==> config.mk <==
export PLATFORM = asap7
export DESIGN_NAME = bf2i_pair_feeder
export DESIGN_NICKNAME = d
export VERILOG_FILES = /design/src/rtl/bf2i_pair_feeder.sv
export SDC_FILE = /design/constraint.sdc
export NUM_CORES = 2
export LEC_CHECK = 0
export BUFFER_PORTS_ARGS = -buffer_cell BUFx4_ASAP7_75t_R
export CAP_MARGIN = 20
export CELL_PAD_IN_SITES_DETAIL_PLACEMENT = 1
export CELL_PAD_IN_SITES_GLOBAL_PLACEMENT = 2
export CORE_MARGIN = 3
export CORE_UTILIZATION = 40
export CORNER = BC
export DETAILED_ROUTE_END_ITERATION = 7
export PLACE_DENSITY_LB_ADDON = 0.1
export SLEW_MARGIN = 20
export SYNTH_ARGS = -nofsm -noshare
export SYNTH_HDL_FRONTEND = slang
export SYNTH_SLANG_ARGS = --single-unit
export TNS_END_PERCENT = 30
==> constraint.sdc <==
# times in ps, capacitances in fF
create_clock -name clk -period 230 [get_ports clk]
set_input_delay 46 -clock clk [delete_from_list [all_inputs] [get_ports clk]]
set_output_delay 46 -clock clk [all_outputs]
set_load 0.5 [all_outputs]
==> src/rtl/bf2i_pair_feeder.sv <==
// Input commutator for the BF2I radix-2 stage: buffers the first half-frame and pairs it with the second half.
// Optional macro FEEDER_FRAME_SYNC_EN adds a frame_start input that re-aligns framing to the tagged block.
module bf2i_pair_feeder #(
    parameter int WIDTH     = 15,
    parameter int DEPTH     = 8,
    parameter int HALF_BLKS = 4,
    localparam int CNT_W    = $clog2(2 * HALF_BLKS)
) (
    input  logic                     clk,
    input  logic                     rstn,
    input  logic                     din_valid,
`ifdef FEEDER_FRAME_SYNC_EN
    input  logic                     frame_start,
`endif
    input  logic [WIDTH*DEPTH-1:0]   din_R,
    input  logic [WIDTH*DEPTH-1:0]   din_Q,
    output logic [WIDTH*DEPTH-1:0]   dout_R_1,
    output logic [WIDTH*DEPTH-1:0]   dout_R_2,
    output logic [WIDTH*DEPTH-1:0]   dout_Q_1,
    output logic [WIDTH*DEPTH-1:0]   dout_Q_2,
    output logic                     dout_valid,
    output logic                     dout_last,
    output logic [CNT_W-1:0]         blk_cnt
);

    // HALF_BLKS is expected to be a power of two so the low counter bits address the buffer.
    localparam int IDX_W = (HALF_BLKS > 1) ? $clog2(HALF_BLKS) : 1;
    localparam logic [CNT_W-1:0] FILL_END = CNT_W'(HALF_BLKS - 1);
    localparam logic [CNT_W-1:0] LAST_BLK = CNT_W'(2 * HALF_BLKS - 1);

    typedef enum logic {
        FILL,
        PAIR
    } state_t;

    state_t               state;
    state_t               state_next;
    logic [CNT_W-1:0]     cnt_next;
    logic                 sync_start;
    logic                 buf_we;
    logic [IDX_W-1:0]     wr_idx;
    logic [IDX_W-1:0]     rd_idx;
    logic                 pair_load;
    logic                 last_next;

    logic [WIDTH*DEPTH-1:0] buf_R [HALF_BLKS];
    logic [WIDTH*DEPTH-1:0] buf_Q [HALF_BLKS];

`ifdef FEEDER_FRAME_SYNC_EN
    assign sync_start = din_valid & frame_start;
`else
    assign sync_start = 1'b0;
`endif

    always_ff @(posedge clk or negedge rstn) begin
        if (!rstn) begin
            state   <= FILL;
            blk_cnt <= '0;
        end else begin
            state   <= state_next;
            blk_cnt <= cnt_next;
        end
    end

    always_comb begin
        state_next = state;
        cnt_next   = blk_cnt;
        if (sync_start) begin
            state_next = FILL;
            cnt_next   = CNT_W'(1);
        end else if (din_valid) begin
            unique case (state)
                FILL: begin
                    cnt_next = blk_cnt + 1'b1;
                    if (blk_cnt == FILL_END) state_next = PAIR;
                end
                PAIR: begin
                    if (blk_cnt == LAST_BLK) begin
                        cnt_next   = '0;
                        state_next = FILL;
                    end else begin
                        cnt_next = blk_cnt + 1'b1;
                    end
                end
                default: begin
                    cnt_next   = '0;
                    state_next = FILL;
                end
            endcase
        end
    end

    // The entry read in PAIR is the one written HALF_BLKS blocks earlier, i.e. the same low bits.
    always_comb begin
        buf_we    = 1'b0;
        wr_idx    = blk_cnt[IDX_W-1:0];
        rd_idx    = blk_cnt[IDX_W-1:0];
        pair_load = 1'b0;
        last_next = 1'b0;
        if (sync_start) begin
            buf_we = 1'b1;
            wr_idx = '0;
        end else if (din_valid) begin
            if (state == FILL) begin
                buf_we = 1'b1;
            end else begin
                pair_load = 1'b1;
                last_next = (blk_cnt == LAST_BLK);
            end
        end
    end

    always_ff @(posedge clk) begin
        if (buf_we) begin
            buf_R[wr_idx] <= din_R;
            buf_Q[wr_idx] <= din_Q;
        end
    end

    always_ff @(posedge clk or negedge rstn) begin
        if (!rstn) begin
            dout_R_1   <= '0;
            dout_R_2   <= '0;
            dout_Q_1   <= '0;
            dout_Q_2   <= '0;
            dout_valid <= 1'b0;
            dout_last  <= 1'b0;
        end else begin
            dout_valid <= pair_load;
            dout_last  <= last_next;
            if (pair_load) begin
                dout_R_1 <= buf_R[rd_idx];
                dout_Q_1 <= buf_Q[rd_idx];
                dout_R_2 <= din_R;
                dout_Q_2 <= din_Q;
            end
        end
    end

endmodule
==> asap7_excerpts/config.mk <==
# Excerpt of asap7/config.mk
# The design's config.mk overrides what is set with ?=.
export DONT_USE_CELLS          = *x1p*_ASAP7* *xp*_ASAP7*
export DONT_USE_CELLS          += SDF* ICG*
export MIN_ROUTING_LAYER       ?= M2
export MIN_CLK_ROUTING_LAYER   ?= M4
export MAX_ROUTING_LAYER       ?= M7
==> asap7_excerpts/tech.lef <==
# Excerpt of asap7/lef/asap7_tech_1x_201209.lef
LAYER M1
  TYPE ROUTING ;
  DIRECTION VERTICAL ;
  PITCH 0.036 ;
  WIDTH 0.018 ;
END M1
LAYER M2
  TYPE ROUTING ;
  DIRECTION HORIZONTAL ;
  WIDTH 0.018 ;
  PITCH 0.045 0.036 ;
END M2
LAYER M3
  TYPE ROUTING ;
  DIRECTION VERTICAL ;
  PITCH 0.036 ;
  WIDTH 0.018 ;
END M3
LAYER M4
  TYPE ROUTING ;
  DIRECTION HORIZONTAL ;
  PITCH 0.048 ;
  WIDTH 0.024 ;
END M4
LAYER M5
  TYPE ROUTING ;
  DIRECTION VERTICAL ;
  PITCH 0.048 ;
  WIDTH 0.024 ;
END M5
LAYER M6
  TYPE ROUTING ;
  DIRECTION HORIZONTAL ;
  PITCH 0.064 ;
  WIDTH 0.032 ;
END M6
LAYER M7
  TYPE ROUTING ;
  DIRECTION VERTICAL ;
  PITCH 0.064 ;
  WIDTH 0.032 ;
  TYPE ROUTING ;
  DIRECTION VERTICAL ;
END M7
# Excerpt of asap7/lef/asap7sc7p5t_28_R_1x_220121a.lef
SITE asap7sc7p5t
  CLASS CORE ;
  SIZE 0.054 BY 0.270 ;
END asap7sc7p5t
==> asap7_excerpts/setRC.tcl <==
# Excerpt of asap7/setRC.tcl
# Resistance in kohm and capacitance in fF, per um of wire. Final timing uses extracted values instead.
set_layer_rc -layer M2 -resistance 4.62311E-02 -capacitance 1.84542E-01
set_layer_rc -layer M3 -resistance 3.63251E-02 -capacitance 1.53955E-01
set_layer_rc -layer M4 -resistance 2.03083E-02 -capacitance 1.89434E-01
set_layer_rc -layer M5 -resistance 1.93005E-02 -capacitance 1.71593E-01
set_layer_rc -layer M6 -resistance 1.18619E-02 -capacitance 1.76146E-01
set_layer_rc -layer M7 -resistance 1.25311E-02 -capacitance 1.47030E-01
set_wire_rc -signal -resistance 3.23151E-02 -capacitance 1.73323E-01
set_wire_rc -clock -resistance 5.13971E-02 -capacitance 1.44549E-01
==> asap7_excerpts/cells.lib <==
/* Parts of the Liberty data used for synthesis and timing (excerpt, values as in the source).
   Cells: for some kinds of gate, the type with the most instances after synthesis. It also covers
   part of the worst setup path after synthesis. Delay tables are given for some arcs of that path,
   cut to the rows and columns near its slews and loads. Of an arc's conditions, only those that set
   its delay on the path are kept. The other tables are samples, cut to their first index points.
   All files have the units and conditions of the first. Everything else is left out. */
/* asap7/lib/NLDM/asap7sc7p5t_AO_RVT_FF_nldm_211120.lib.gz */
library (asap7sc7p5t_AO_RVT_FF_nldm_211120) {
  delay_model : table_lookup;
  capacitive_load_unit (1,ff);
  leakage_power_unit : "1pW";
  time_unit : "1ps";
  voltage_unit : "1V";
  nom_temperature : 0;
  nom_voltage : 0.77;
  operating_conditions (PVT_0P77V_0C) {
    process : 1;
    temperature : 0;
    voltage : 0.77;
  }
  cell (AO21x1_ASAP7_75t_R) {
    area : 0.08748;
    leakage_power () {
      value : 82.0151;
    }
    pin (Y) {
      direction : output;
      function : "(A1 * A2) + (B)";
    }
    pin (A1) {
      direction : input;
      capacitance : 0.620008;
    }
    pin (A2) {
      direction : input;
      capacitance : 0.634173;
    }
    pin (B) {
      direction : input;
      capacitance : 0.634463;
    }
  }
}
/* asap7/lib/NLDM/asap7sc7p5t_INVBUF_RVT_FF_nldm_220122.lib.gz */
library (asap7sc7p5t_INVBUF_RVT_FF_nldm_211120) {
  lu_table_template (delay_template_7x7_x1) {
    variable_1 : input_net_transition;
    variable_2 : total_output_net_capacitance;
  }
  cell (BUFx2_ASAP7_75t_R) {
    area : 0.0729;
    leakage_power () {
      value : 86.9786;
    }
    pin (Y) {
      direction : output;
      function : "A";
    }
    pin (A) {
      direction : input;
      capacitance : 0.577042;
    }
  }
  cell (BUFx6f_ASAP7_75t_R) {
    area : 0.1458;
    pin (Y) {
      direction : output;
      function : "A";
      timing () {
        related_pin : "A";
        timing_sense : positive_unate;
        timing_type : combinational;
        cell_fall (delay_template_7x7_x1) {
          index_1 ("20, 40");
          index_2 ("5.76, 11.52");
          values ( \
            "18.0847, 20.795", \
            "22.59, 25.426" \
          );
        }
      }
    }
    pin (A) {
      direction : input;
      capacitance : 1.33316;
    }
  }
  cell (INVx1_ASAP7_75t_R) {
    area : 0.04374;
    leakage_power () {
      value : 32.6162;
    }
    pin (Y) {
      direction : output;
      function : "!A";
    }
    pin (A) {
      direction : input;
      capacitance : 0.683716;
    }
  }
}
/* asap7/lib/NLDM/asap7sc7p5t_OA_RVT_FF_nldm_211120.lib.gz */
library (asap7sc7p5t_OA_RVT_FF_nldm_211120) {
  lu_table_template (delay_template_7x7_x1) {
    variable_1 : input_net_transition;
    variable_2 : total_output_net_capacitance;
  }
  cell (OA211x2_ASAP7_75t_R) {
    area : 0.11664;
    pin (Y) {
      direction : output;
      function : "(A1 * B * C) + (A2 * B * C)";
      timing () {
        related_pin : "B";
        timing_sense : positive_unate;
        timing_type : combinational;
        when : "(A1 * !A2 * C)";
        cell_rise (delay_template_7x7_x1) {
          index_1 ("10, 20");
          index_2 ("1.44, 2.88, 5.76");
          values ( \
            "21.0047, 23.8775, 28.6563", \
            "23.1398, 26.0131, 30.7879" \
          );
        }
      }
    }
    pin (A1) {
      direction : input;
      capacitance : 0.541166;
    }
    pin (A2) {
      direction : input;
      capacitance : 0.570419;
    }
    pin (B) {
      direction : input;
      capacitance : 0.437017;
    }
    pin (C) {
      direction : input;
      capacitance : 0.447261;
    }
  }
  cell (OA31x2_ASAP7_75t_R) {
    area : 0.2187;
    pin (Y) {
      direction : output;
      function : "(A1 * B1) + (A2 * B1) + (A3 * B1)";
      timing () {
        related_pin : "A2";
        timing_sense : positive_unate;
        timing_type : combinational;
        cell_rise (delay_template_7x7_x1) {
          index_1 ("5, 10, 20");
          index_2 ("1.44, 2.88, 5.76");
          values ( \
            "19.4808, 22.2113, 26.7857", \
            "20.7572, 23.5001, 28.0835", \
            "23.7169, 26.425, 31.002" \
          );
        }
      }
    }
    pin (A1) {
      direction : input;
      capacitance : 0.976859;
    }
    pin (A2) {
      direction : input;
      capacitance : 0.981166;
    }
    pin (A3) {
      direction : input;
      capacitance : 1.15869;
    }
    pin (B1) {
      direction : input;
      capacitance : 0.556164;
    }
  }
}
/* asap7/lib/NLDM/asap7sc7p5t_SIMPLE_RVT_FF_nldm_211120.lib.gz */
library (asap7sc7p5t_SIMPLE_RVT_FF_nldm_250407) {
  lu_table_template (delay_template_7x7) {
    variable_1 : input_net_transition;
    variable_2 : total_output_net_capacitance;
  }
  cell (AND4x1_ASAP7_75t_R) {
    area : 0.10206;
    cell_leakage_power : 60.849;
    leakage_power () {
      value : 60.849;
    }
    pin (Y) {
      direction : output;
      function : "(A * B * C * D)";
    }
    pin (A) {
      direction : input;
      capacitance : 0.65759;
    }
    pin (B) {
      direction : input;
      capacitance : 0.613859;
    }
    pin (C) {
      direction : input;
      capacitance : 0.612111;
    }
    pin (D) {
      direction : input;
      capacitance : 0.630056;
    }
  }
  cell (NAND2x1_ASAP7_75t_R) {
    area : 0.08748;
    pin (Y) {
      direction : output;
      function : "(!A) + (!B)";
      timing () {
        related_pin : "B";
        timing_sense : negative_unate;
        timing_type : combinational;
        cell_rise (delay_template_7x7) {
          index_1 ("10, 20, 40");
          index_2 ("0.72, 1.44");
          values ( \
            "7.80387, 9.91639", \
            "10.0462, 12.84", \
            "13.3297, 16.99" \
          );
        }
      }
    }
    pin (A) {
      direction : input;
      capacitance : 1.07898;
    }
    pin (B) {
      direction : input;
      capacitance : 1.08055;
    }
  }
}
/* asap7/lib/NLDM/asap7sc7p5t_SEQ_RVT_FF_nldm_220123.lib */
library (asap7sc7p5t_SEQ_RVT_FF_nldm_220123) {
  lu_table_template (delay_template_7x7) {
    variable_1 : input_net_transition;
    variable_2 : total_output_net_capacitance;
  }
  power_lut_template (passive_power_template_7x1) {
    variable_1 : input_transition_time;
  }
  cell (DFFASRHQNx1_ASAP7_75t_R) {
    area : 0.37908;
    pin (QN) {
      direction : output;
      function : "IQN";
      timing () {
        related_pin : "CLK";
        timing_sense : non_unate;
        timing_type : rising_edge;
        cell_fall (delay_template_7x7) {
          index_1 ("5, 10");
          index_2 ("1.44, 2.88");
          values ( \
            "40.4407, 46.7566", \
            "41.9779, 48.2945" \
          );
        }
      }
    }
    pin (CLK) {
      direction : input;
      capacitance : 0.503152;
    }
    pin (D) {
      direction : input;
      capacitance : 0.623429;
    }
    pin (RESETN) {
      direction : input;
      capacitance : 0.802909;
    }
    pin (SETN) {
      direction : input;
      capacitance : 1.16446;
    }
    ff (IQN,IQNN) {
      clear : "!SETN";
      clocked_on : "CLK";
      next_state : "!D";
      preset : "!RESETN";
    }
  }
  cell (DFFHQNx1_ASAP7_75t_R) {
    area : 0.2916;
    leakage_power () {
      value : 150.698;
    }
    pin (QN) {
      direction : output;
      function : "IQN";
    }
    pin (CLK) {
      direction : input;
      capacitance : 0.52201;
      internal_power () {
        when : "(!D * !QN)";
        fall_power (passive_power_template_7x1) {
          index_1 ("5, 10");
          values ( \
            "0.729938, 0.724046" \
          );
        }
      }
    }
    pin (D) {
      direction : input;
      capacitance : 0.62135;
    }
    ff (IQN,IQNN) {
      clocked_on : "CLK";
      next_state : "!D";
    }
  }
}
The excerpt's cells in the synthesized netlist
instances and area
  cell              number  total area (um^2)
  AO21x1            1380    120.722
  INVx1             1206    52.750
  DFFHQNx1          960     279.936
  DFFASRHQNx1       486     184.233
  BUFx2             486     35.429
  AND4x1            481     49.091
  OA211x2           480     55.987
  NAND2x1           421     36.829
  OA31x2            180     39.366
  BUFx6f            34      4.957
  other types (17)  1077    107.936
  all cells         7191    967.237

Cell delays on the worst setup path before layout
No wires, ideal clock.

launch
  path type = register -> register
  clock arrival at the launching flip-flop = 0.0 ps

arcs
  cell         arc        edges         slew at the input (ps)  load capacitance (fF)  arc delay (ps)  output arrival (ps)
  DFFASRHQNx1  CLK to QN  rise to fall  0.0                     2.61                   44.1            44.1
  BUFx6f       A to Y     fall to fall  25.4                    6.45                   19.6            63.7
  BUFx2        A to Y     fall to fall  9.5                     5.77                   20.9            84.5
  BUFx2        A to Y     fall to fall  17.3                    10.81                  29.4            113.9
  NAND2x1      B to Y     fall to rise  29.5                    0.44                   10.3            124.3
  OA211x2      B to Y     rise to rise  11.2                    0.97                   20.3            144.6
  OA31x2       A2 to Y    rise to rise  8.8                     0.62                   18.9            163.5

at the end point
  arrival time = 163.5 ps
  required time = 215.2 ps
  setup slack = 51.8 ps

==> impl_metrics.csv <==
group,metric,value,unit
outcome,status,"finished, violations left",
outcome,failed_checks,"setup timing",
power_and_ir_drop,power,55800,uW
worst_setup_path,worstSetupPathType,"flip-flop to flip-flop",
place,dpl_cell_area,1060,sq um
cells_and_area,postLayoutCellArea,1180,sq um
sta,setup_viol,148,
yosys,synth.yosys.seq_area_share,48.0,%
detailed_routing,drt-initial-drc-count,1731,
sta,fmax,3930,MHz
detailed_routing,ant_nets,0,
cells_and_area,area_growth,22.0,%
grt,overflow,0,
detailed_routing,wirelength,30500,um
detailed_routing,wl_m4,3040,um
clock_network,clock_sinks,1446,
flow_run,drv_cap,0,
clock_network,clk_pin_slew_worst_paths,21,ps
yosys,syn_area,967,sq um
clock_network,worstSkewPairLatency,82,ps
sta,finalCritPeriodShare,111,%
detailed_routing,routedWlPerCell,3.20,um
sta,finalHoldViolCount,0,
min_path,hp-start,"din_Q[117]",
clock_network,cts_made_buffers,79,
place,hpwl,19600,um
sta,drv_slew,0,
yosys,yosys_warnings,1,
detailed_routing,post-route-drc-count,0,
grt,use_m4,3.72,%
sta,min_period,254,ps
cells_and_area,fill_cells,15600,
worst_setup_path,endpoint_kind,"flip-flop",
yosys,async_flop_share,33.6,%
yosys,postSynthAreaPerCell,0.135,sq um
yosys,synthCells,7191,
sta,fin_ws,-24.2,ps
yosys,synth_area_leaders,"DFFHQNx1, DFFASRHQNx1, AO21x1",
power_and_ir_drop,p_leak,0.651,uW
yosys,ys_ff_latch,1446,
power_and_ir_drop,vdd_drop_max,12.2,mV
die,coreArea,2400,sq um
power_and_ir_drop,p_per_area,47300,nW/um^2
sta,slew_headroom,39.6,%
die,dieArea,3040,sq um
grt,track_usage,11.3,%
die,die_w,55.2,um
detailed_routing,drt_pass1_iterations,4,
cells_and_area,layout-drive-gt1-share,31.7,%
grt,grt_util_m2,26.7,%
clock_network,cts_buffer_depth,3,
grt,grt_util_m3,22.3,%
sta,tightest_slew,193,ps
detailed_routing,vias,74800,
detailed_routing,m2_length,12300,um
die,std_cell_rows,181,
yosys,synth_most_common_cell,"AO21x1",
sta,rsz0062_at_grt,"true",
grt,grt_pass1_vias,67400,
worst_setup_path,cp_data_arrival_time,325,ps
worst_setup_path,crit_start,"state",
place,pre_cts_slack,-26.3,ps
yosys,ys.flop_type,"DFFHQNx1",
clock_network,root_buffer,"BUFx16f",
die,start_util,40.3,%
cells_and_area,antenna_cells,0,
worst_setup_path,reg2reg_from,"state",
worst_setup_path,critPathMaxFanout,49,
yosys,yosysTopAreaCellShare,28.9,%
clock_network,cts-htree-levels,3,
sta,fin_skew,10.0,ps
die,die_y,55.2,um
worst_setup_path,startpoint_type,"flip-flop",
die,io_pins,728,
cells_and_area,fin_nets,9245,
min_path,min_path_type,"primary input to flip-flop",
worst_setup_path,worstPathRequired,301,ps
grt,grt_pass1_wl,43000,um
cells_and_area,multi_input_comb_area,395,sq um
grt,top_usage_layer,"M2",
yosys,synth_top_area_cell,"DFFHQNx1",
yosys,ys_types,27,
detailed_routing,vias_per_cell,7.86,
worst_setup_path,reg2reg_slack,-24,ps
cells_and_area,seq_area,464,sq um
grt,grt_max_degree,88,
yosys,ys_top_cells_by_count,"AO21x1, INVx1, DFFHQNx1",
clock_network,cts_tree,"built",
place,gp_congestion,0.564,
place,port_buffers,727,
detailed_routing,dr_wl_m3,14100,um
cells by family (layout without fill, tap and decap cells):
logic type,count (synthesis),in the layout,synth area share (%)
simple gates,1392,1392,13.3
xor+xnor,2,2,0.0332
other cells,1,486,0.00452
buf+inv,1888,3280,11.2
compound gates,2462,2462,27.4
flops,1446,1446,48.0
routing by layer:
layer	vias to the layer above	share of wire, %
M1	27300	-
M2	43100	40
M3	3805	46
M4	593	10
M5	4	3.5
M6	0	0
M7	-	0
cells in the final DEF (no fill, tap or decap), drive strengths merged, types with 240 or more instances in the layout:
master     instances
DFFASRHQN        486
AND3             241
INV             1236
TIEHI            486
OA211            480
BUF             2042
AO21            1380
DFFHQN           960
AND4             481
NOR2             242
NAND2            422
AOI21            240
critical path, cell delays in order (launching register included):
cell and delay (ps):
DFFASRHQNx1 46, BUFx6f 19, INVx11 7, BUFx3 13
BUFx3 16, BUFx10 20, OA211x2 58, AO221x1 21
worst paths after layout:
| check | end | depth (start not counted) |
|---|---|---|
| setup / recovery | dout_Q_1[44] | 7 |
| hold / removal | buf_Q[0][117] | 4 |
| setup reg to reg | dout_Q_1[44] | 7 |
| hold reg to reg | buf_R[2][6] | 2 |
| max in group asynchronous | dout_R_1[72] | 5 |
| min in group asynchronous | dout_Q_1[103] | 3 |
cell type report:
type                            count  share of cell area, %
Sequential cell                  1446                   39.3
Tie cell                          486                   1.80
Clock inverter                     29                  0.247
Tap cell                          453                   1.12
Clock buffer                      118                   3.54
Multi-Input combinational cell   3856                   33.5
Inverter                         1208                   4.52
Timing Repair Buffer             1924                   16.0
Timing Repair inverter              1                0.00741
sequential cells by signal, summed over array words and instances (netlist names), 3 cells and up:
| register | flops |
|---|---|
| buf_Q | 480 |
| buf_R | 480 |
| dout_Q_1 | 120 |
| dout_Q_2 | 120 |
| dout_R_1 | 120 |
| dout_R_2 | 120 |
| blk_cnt | 3 |
power by group:
group	switching, uW	internal, uW	total (uW)
Sequential	2460	17800	20200
Combinational	12600	13900	26500
Clock	3620	5480	9100
Total	18700	37100	55800
through the flow:
step	TNS [ps]	hold slack (ps)	std cells	utilization (%)
after floorplan	0	29.1	7676	-
after global placement	-344	44.5	8522	44.3
after detailed placement	-488	44.6	8522	44.3
after CTS	-814	0.0201	9457	48.6
after global routing	-2283	6.40	9521	49.2
final	-621	15.6	9521	49.2
what timing repair did:
item | CTS | global route
resized for setup | 27 | 111
gates cloned | 4 | 31
hold endpoints to repair | 1305 | 0
pin swaps | 17 | 75
setup endpoints to repair | 114 | 710
setup buffers | 13 | 34
hold buffers | 771 | 0
Power figures use the tool's default switching activity.
